### config.mk
export PLATFORM = ihp-sg13g2
export DESIGN_NAME = video_pattern_gen
export DESIGN_NICKNAME = d
export VERILOG_FILES = /design/src/rtl/video_pattern_gen.sv
export SDC_FILE = /design/constraint.sdc
export NUM_CORES = 1
export LEC_CHECK = 0
export ABC_AREA = 1
export BUFFER_PORTS_ARGS = -buffer_cell sg13g2_buf_2
export CORE_MARGIN = 20
export CORE_UTILIZATION = 57
export DETAILED_ROUTE_END_ITERATION = 10
export PLACE_DENSITY_LB_ADDON = 0.25
export SETUP_SLACK_MARGIN = 0.4
export SLEW_MARGIN = 20
export SYNTH_ARGS = -nofsm -noshare
export SYNTH_HDL_FRONTEND = slang
export SYNTH_SLANG_ARGS = --single-unit
### constraint.sdc
create_clock -name clk -period 1.8 [get_ports clk]
set_input_delay 0.09 -clock clk [delete_from_list [all_inputs] [get_ports clk]]
set_output_delay 0.09 -clock clk [all_outputs]
set_load 0.005 [all_outputs]
### src/rtl/video_pattern_gen.sv
`default_nettype none
// ============================================================================
//  Module      : video_pattern_gen
//  Description : Raster timing generator (hsync/vsync/de) with a selectable
//                24-bit test pattern, started and stopped by an enable level.
//  Revision    : 1.0 - initial release
// ============================================================================
module video_pattern_gen #(
    parameter int H_ACTIVE  = 1920,
    parameter int H_FP      = 88,
    parameter int H_SYNC    = 44,
    parameter int H_BP      = 148,
    parameter int V_ACTIVE  = 1080,
    parameter int V_FP      = 4,
    parameter int V_SYNC    = 5,
    parameter int V_BP      = 36,
    parameter bit HSYNC_POL = 1'b1,
    parameter bit VSYNC_POL = 1'b1
) (
    input  logic        clk,
    input  logic        rst,
    input  logic        en,
    input  logic [1:0]  pattern_sel,
    output logic [23:0] rgb_out,
    output logic        hsync,
    output logic        vsync,
    output logic        de,
    output logic        frame_start
);

    localparam logic [11:0] c_h_active = 12'(H_ACTIVE);
    localparam logic [11:0] c_h_last   = 12'(H_ACTIVE + H_FP + H_SYNC + H_BP - 1);
    localparam logic [11:0] c_hs_start = 12'(H_ACTIVE + H_FP);
    localparam logic [11:0] c_hs_end   = 12'(H_ACTIVE + H_FP + H_SYNC);
    localparam logic [11:0] c_v_active = 12'(V_ACTIVE);
    localparam logic [11:0] c_v_last   = 12'(V_ACTIVE + V_FP + V_SYNC + V_BP - 1);
    localparam logic [11:0] c_vs_start = 12'(V_ACTIVE + V_FP);
    localparam logic [11:0] c_vs_end   = 12'(V_ACTIVE + V_FP + V_SYNC);
    localparam logic [11:0] c_bar_w    = 12'(H_ACTIVE / 8);

    localparam logic [1:0] c_st_idle  = 2'd0;
    localparam logic [1:0] c_st_run   = 2'd1;
    localparam logic [1:0] c_st_drain = 2'd2;

    logic [1:0]  r_state;
    logic [1:0]  w_state_nxt;
    logic [11:0] r_h_cnt;
    logic [11:0] r_v_cnt;
    logic [2:0]  r_bar_idx;
    logic [11:0] r_bar_pix;
    logic [1:0]  r_pattern;
    logic [1:0]  w_pattern;
    logic        w_h_last;
    logic        w_frame_last;
    logic        w_origin;
    logic        w_latch;
    logic        w_running;
    logic        w_active;
    logic        w_hs_act;
    logic        w_vs_act;
    logic [23:0] w_pix;

    logic [23:0] r_rgb;
    logic        r_hsync;
    logic        r_vsync;
    logic        r_de;
    logic        r_frame_start;

    assign w_h_last     = (r_h_cnt == c_h_last);
    assign w_frame_last = w_h_last && (r_v_cnt == c_v_last);
    assign w_origin     = (r_h_cnt == 12'd0) && (r_v_cnt == 12'd0);
    assign w_running    = (r_state != c_st_idle);
    assign w_active     = (r_h_cnt < c_h_active) && (r_v_cnt < c_v_active);
    assign w_hs_act     = (r_h_cnt >= c_hs_start) && (r_h_cnt < c_hs_end);
    assign w_vs_act     = (r_v_cnt >= c_vs_start) && (r_v_cnt < c_vs_end);

    // The pixel at (0,0) must already use the newly sampled pattern.
    assign w_latch   = w_origin && ((r_state == c_st_run) || ((r_state == c_st_idle) && en));
    assign w_pattern = w_latch ? pattern_sel : r_pattern;

    always_comb begin
        w_state_nxt = r_state;
        case (r_state)
            c_st_idle:  if (en) w_state_nxt = c_st_run;
            c_st_run:   if (!en) w_state_nxt = c_st_drain;
            c_st_drain: begin
                if (en)                w_state_nxt = c_st_run;
                else if (w_frame_last) w_state_nxt = c_st_idle;
            end
            default:    w_state_nxt = c_st_idle;
        endcase
    end

    always_ff @(posedge clk) begin
        if (rst) begin
            r_state   <= c_st_idle;
            r_h_cnt   <= 12'd0;
            r_v_cnt   <= 12'd0;
            r_bar_idx <= 3'd0;
            r_bar_pix <= 12'd0;
            r_pattern <= 2'd0;
        end else begin
            r_state <= w_state_nxt;
            if (w_latch) r_pattern <= pattern_sel;
            if (!w_running) begin
                r_h_cnt   <= 12'd0;
                r_v_cnt   <= 12'd0;
                r_bar_idx <= 3'd0;
                r_bar_pix <= 12'd0;
            end else if (w_h_last) begin
                r_h_cnt   <= 12'd0;
                r_v_cnt   <= (r_v_cnt == c_v_last) ? 12'd0 : r_v_cnt + 12'd1;
                r_bar_idx <= 3'd0;
                r_bar_pix <= 12'd0;
            end else begin
                r_h_cnt <= r_h_cnt + 12'd1;
                // The last bar never advances, so it absorbs the remainder.
                if ((r_bar_pix == c_bar_w - 12'd1) && (r_bar_idx != 3'd7)) begin
                    r_bar_idx <= r_bar_idx + 3'd1;
                    r_bar_pix <= 12'd0;
                end else begin
                    r_bar_pix <= r_bar_pix + 12'd1;
                end
            end
        end
    end

    // Colours are {B,G,R}.
    always_comb begin
        w_pix = 24'h000000;
        case (w_pattern)
            2'd0: begin
                case (r_bar_idx)
                    3'd0:    w_pix = 24'hFFFFFF;
                    3'd1:    w_pix = 24'h00FFFF;
                    3'd2:    w_pix = 24'hFFFF00;
                    3'd3:    w_pix = 24'h00FF00;
                    3'd4:    w_pix = 24'hFF00FF;
                    3'd5:    w_pix = 24'h0000FF;
                    3'd6:    w_pix = 24'hFF0000;
                    default: w_pix = 24'h000000;
                endcase
            end
            2'd1:    w_pix = {r_h_cnt[7:0], r_h_cnt[7:0], r_h_cnt[7:0]};
            2'd2:    w_pix = {24{r_h_cnt[4] ^ r_v_cnt[4]}};
            default: w_pix = {24{(r_h_cnt[3:0] == 4'd0) || (r_v_cnt[3:0] == 4'd0)}};
        endcase
    end

    always_ff @(posedge clk) begin
        if (rst || !w_running) begin
            r_rgb         <= 24'h000000;
            r_hsync       <= ~HSYNC_POL;
            r_vsync       <= ~VSYNC_POL;
            r_de          <= 1'b0;
            r_frame_start <= 1'b0;
        end else begin
            r_rgb         <= w_active ? w_pix : 24'h000000;
            r_hsync       <= w_hs_act ? HSYNC_POL : ~HSYNC_POL;
            r_vsync       <= w_vs_act ? VSYNC_POL : ~VSYNC_POL;
            r_de          <= w_active;
            r_frame_start <= w_origin;
        end
    end

    assign rgb_out     = r_rgb;
    assign hsync       = r_hsync;
    assign vsync       = r_vsync;
    assign de          = r_de;
    assign frame_start = r_frame_start;

endmodule
`default_nettype wire

==> results.ini <==
[logic_synthesis]
synth_top_area_share_pct = 55.4
synth_comb_area_leader = simple AND/OR/NAND/NOR gates
yosys.cell_types.count = 28
synth-simple-area-share_pct = 33.7
synth.area.top_cells = dfrbpq_1 (55%), nor2_1 (8.1%), nor3_1 (4.8%)
synth_xor_area_share_pct = 1.62
ys_ff_latch = 71
synth-compound-area-share_pct = 3.90
synth.largest_area_cell = dfrbpq_1
yosys_warnings = 1
postSynthAreaPerCell_um2 = 15.6
netlist_instances = 401
synth_common_cells = dfrbpq_1 (71), nor2_1 (70), inv_1 (45)
synth_seq_area_share_pct = 55.4
muxShareOfSynthArea_pct = 0
synthFlopType = dfrbpq_1
synth_area_um2 = 6270
yosysMostFrequentCell = dfrbpq_1

[route]
metal4_length_um = 359
avgViaCountPerCell = 5.17
drc = 0
metal2_length_mm = 5.71
wl_metal3_mm = 4.26
drt_iter0_drc = 146
ant_nets = 0
routed_wl_mm = 10.3
wl_per_cell_um = 18.4
num_vias = 2895
drtPass1Iterations = 4

[sta]
slew_headroom_pct = 86.6
hold_viol = 0
setup_ws_ps = 316
hold_slack_ps = 155
finClkSkew_ps = 3.31
worst_slew_pin_slew_ps = 337
drv_slew = 0
fin_crit_sh_pct = 82.4
tns_ps = 0
report.final.setup_viol = 0
rsz0062_at_grt = yes
clock.fmax_ghz = 0.674
fin_crit_ps = 1480
fanout_violations = 1

[floorplan]
tap_cells = 0
rows = 27
die_height_um = 145
dieArea_um2 = 21000
pin_count = 33
fp.dieW_um = 145
core_um2 = 10700
initial_core_util_pct = 58.7

[worst_setup_path]
start_kind = register
crit_required_ps = 2010
cp_data_arrival_time_ps = 1690
worstPathMaxFanout = 8
endpoint_kind = register
path_class = register to register

[place]
pre_cts_ws_ps = 307
hpwl_mm = 7.52
place.gp.congestion = 0.537
port_buffers = 32
placed_cells = 505

[cells_and_area]
fin_cells = 560
drive_above_1_share_pct = 27.9
antenna_cells = 0
syn2layout_area_growth_pct = 27.4
final_nets = 558

[status]
violations = max-fanout violations
outcome = finished, violations left

[power_and_ir_drop]
power_density_nw_per_um2 = 451
vdd_ir_drop_max_mv = 3.89
power.leakage_nw = 216
finalPower_mw = 3.61

[global_routing]
overflow = 0
grt_antenna_before_repair = 0
grt_pass1_wl_mm = 15.7
grt_pass1_vias = 2760
grt_max_degree = 17
grt_usage_pct = 6.54

[clock_network]
cts_tree = built
cts_root_buffer = buf_4
insertion_delay_ps = 330
htree_num_levels = 4
path_clk_slew_ps = 30
numCtsBuffers = 17
cts_sinks = 71
cts_max_path_buffers = 2

[min_path]
hold_path.class = input port to register

[job]
cap_violations = 0

-- state kept, by name, summed over array words and instances, names as in the netlist --
name and count:
de 1, frame_start 1, hsync 1, r_bar_idx 3
r_bar_pix 12, r_h_cnt 12, r_pattern 2, r_state 2
r_v_cnt 12, rgb_out 24, vsync 1
-- cells by family (layout without fill, tap and decap cells) --
family                 count (synthesis)  count (layout)
AO/OA/AOI/OAI                         25              25
buffers and inverters                 54             143
XOR/XNOR                               7               7
other                                  1              71
AND/OR/NAND/NOR                      243             243
flip-flops                            71              71
-- cell usage in the layout, fill, tap and decap left out, drive strengths merged --
cell	instances
and2	3
dlygate4sd3	3
o21ai	7
nand2b	2
nor2	87
a21oi	14
dfrbpq	71
xor2	4
xnor2	3
nand3b	1
a221oi	2
buf	84
inv	56
tiehi	71
nor3	34
nand4	4
nor4	6
a21o	2
nand2	55
nand3	22
nor2b	29
-- area by class of cell --
| cell class | instances | area (µm²) |
|---|---|---|
| clock buffer | 17 | 392 |
| clock inverter | 9 | 49.0 |
| fill | 468 | 2680 |
| inverter | 47 | 261 |
| multi-input combinational | 275 | 2610 |
| sequential | 71 | 3510 |
| tie | 71 | 515 |
| timing repair buffer | 70 | 650 |
-- per-stage QoR --
step / utilization, % / cell area, µm²
after floorplan: - / 6780
after global placement: 66.2 / 7070
after detailed placement: 66.2 / 7070
after CTS: 71.8 / 7670
after global routing: 74.9 / 8000
final: 74.9 / 8000
-- worst paths after layout --
path | start | to | slack, ps | cells past startpoint
setup / recovery | r_h_cnt[6]$_SDFF_PP0_ | rgb_out[2]$_SDFF_PP0_ | 320 | 13
hold / removal | pattern_sel[0] | r_pattern[0]$_SDFF_PP0_ | 160 | 5
setup reg to reg | r_h_cnt[6]$_SDFF_PP0_ | rgb_out[2]$_SDFF_PP0_ | 320 | 13
hold reg to reg | r_bar_pix[0]$_SDFF_PP0_ | r_bar_pix[0]$_SDFF_PP0_ | 270 | 1
-- critical path: stages (launching register included) --
cell	delay (ps)
dfrbpq_2	210
nor2_2	70
nand2_1	80
nor2_2	90
nand2_2	70
nor2_2	110
nand2_2	100
nand2_1	60
nand2_1	80
nand3_1	70
buf_2	100
nand2_2	150
nor2_1	120
nor2b_1	60
-- layer usage --
metal,vias to the layer above,part of all wire (%),global-route usage [%]
Metal1,1573,-,-
Metal2,1263,55,16.8
Metal3,59,41,10.2
Metal4,0,3.5,0
Metal5,-,0,0
-- timing repair --
| action | in CTS | in global routing |
|---|---|---|
| hold buffers | 3 | 0 |
| pin swaps | 3 | 27 |
| resized for setup | 16 | 48 |
| hold endpoints to repair | 3 | 0 |
| setup buffers | 4 | 22 |
| setup endpoints to repair | 40 | 48 |
-- report_power, final --
part	switching (mW)	total (mW)	internal, mW
clock	0.420	1.10	0.684
sequential	0.0109	2.22	2.21
combinational	0.163	0.289	0.126
Power figures use the tool's default switching activity.
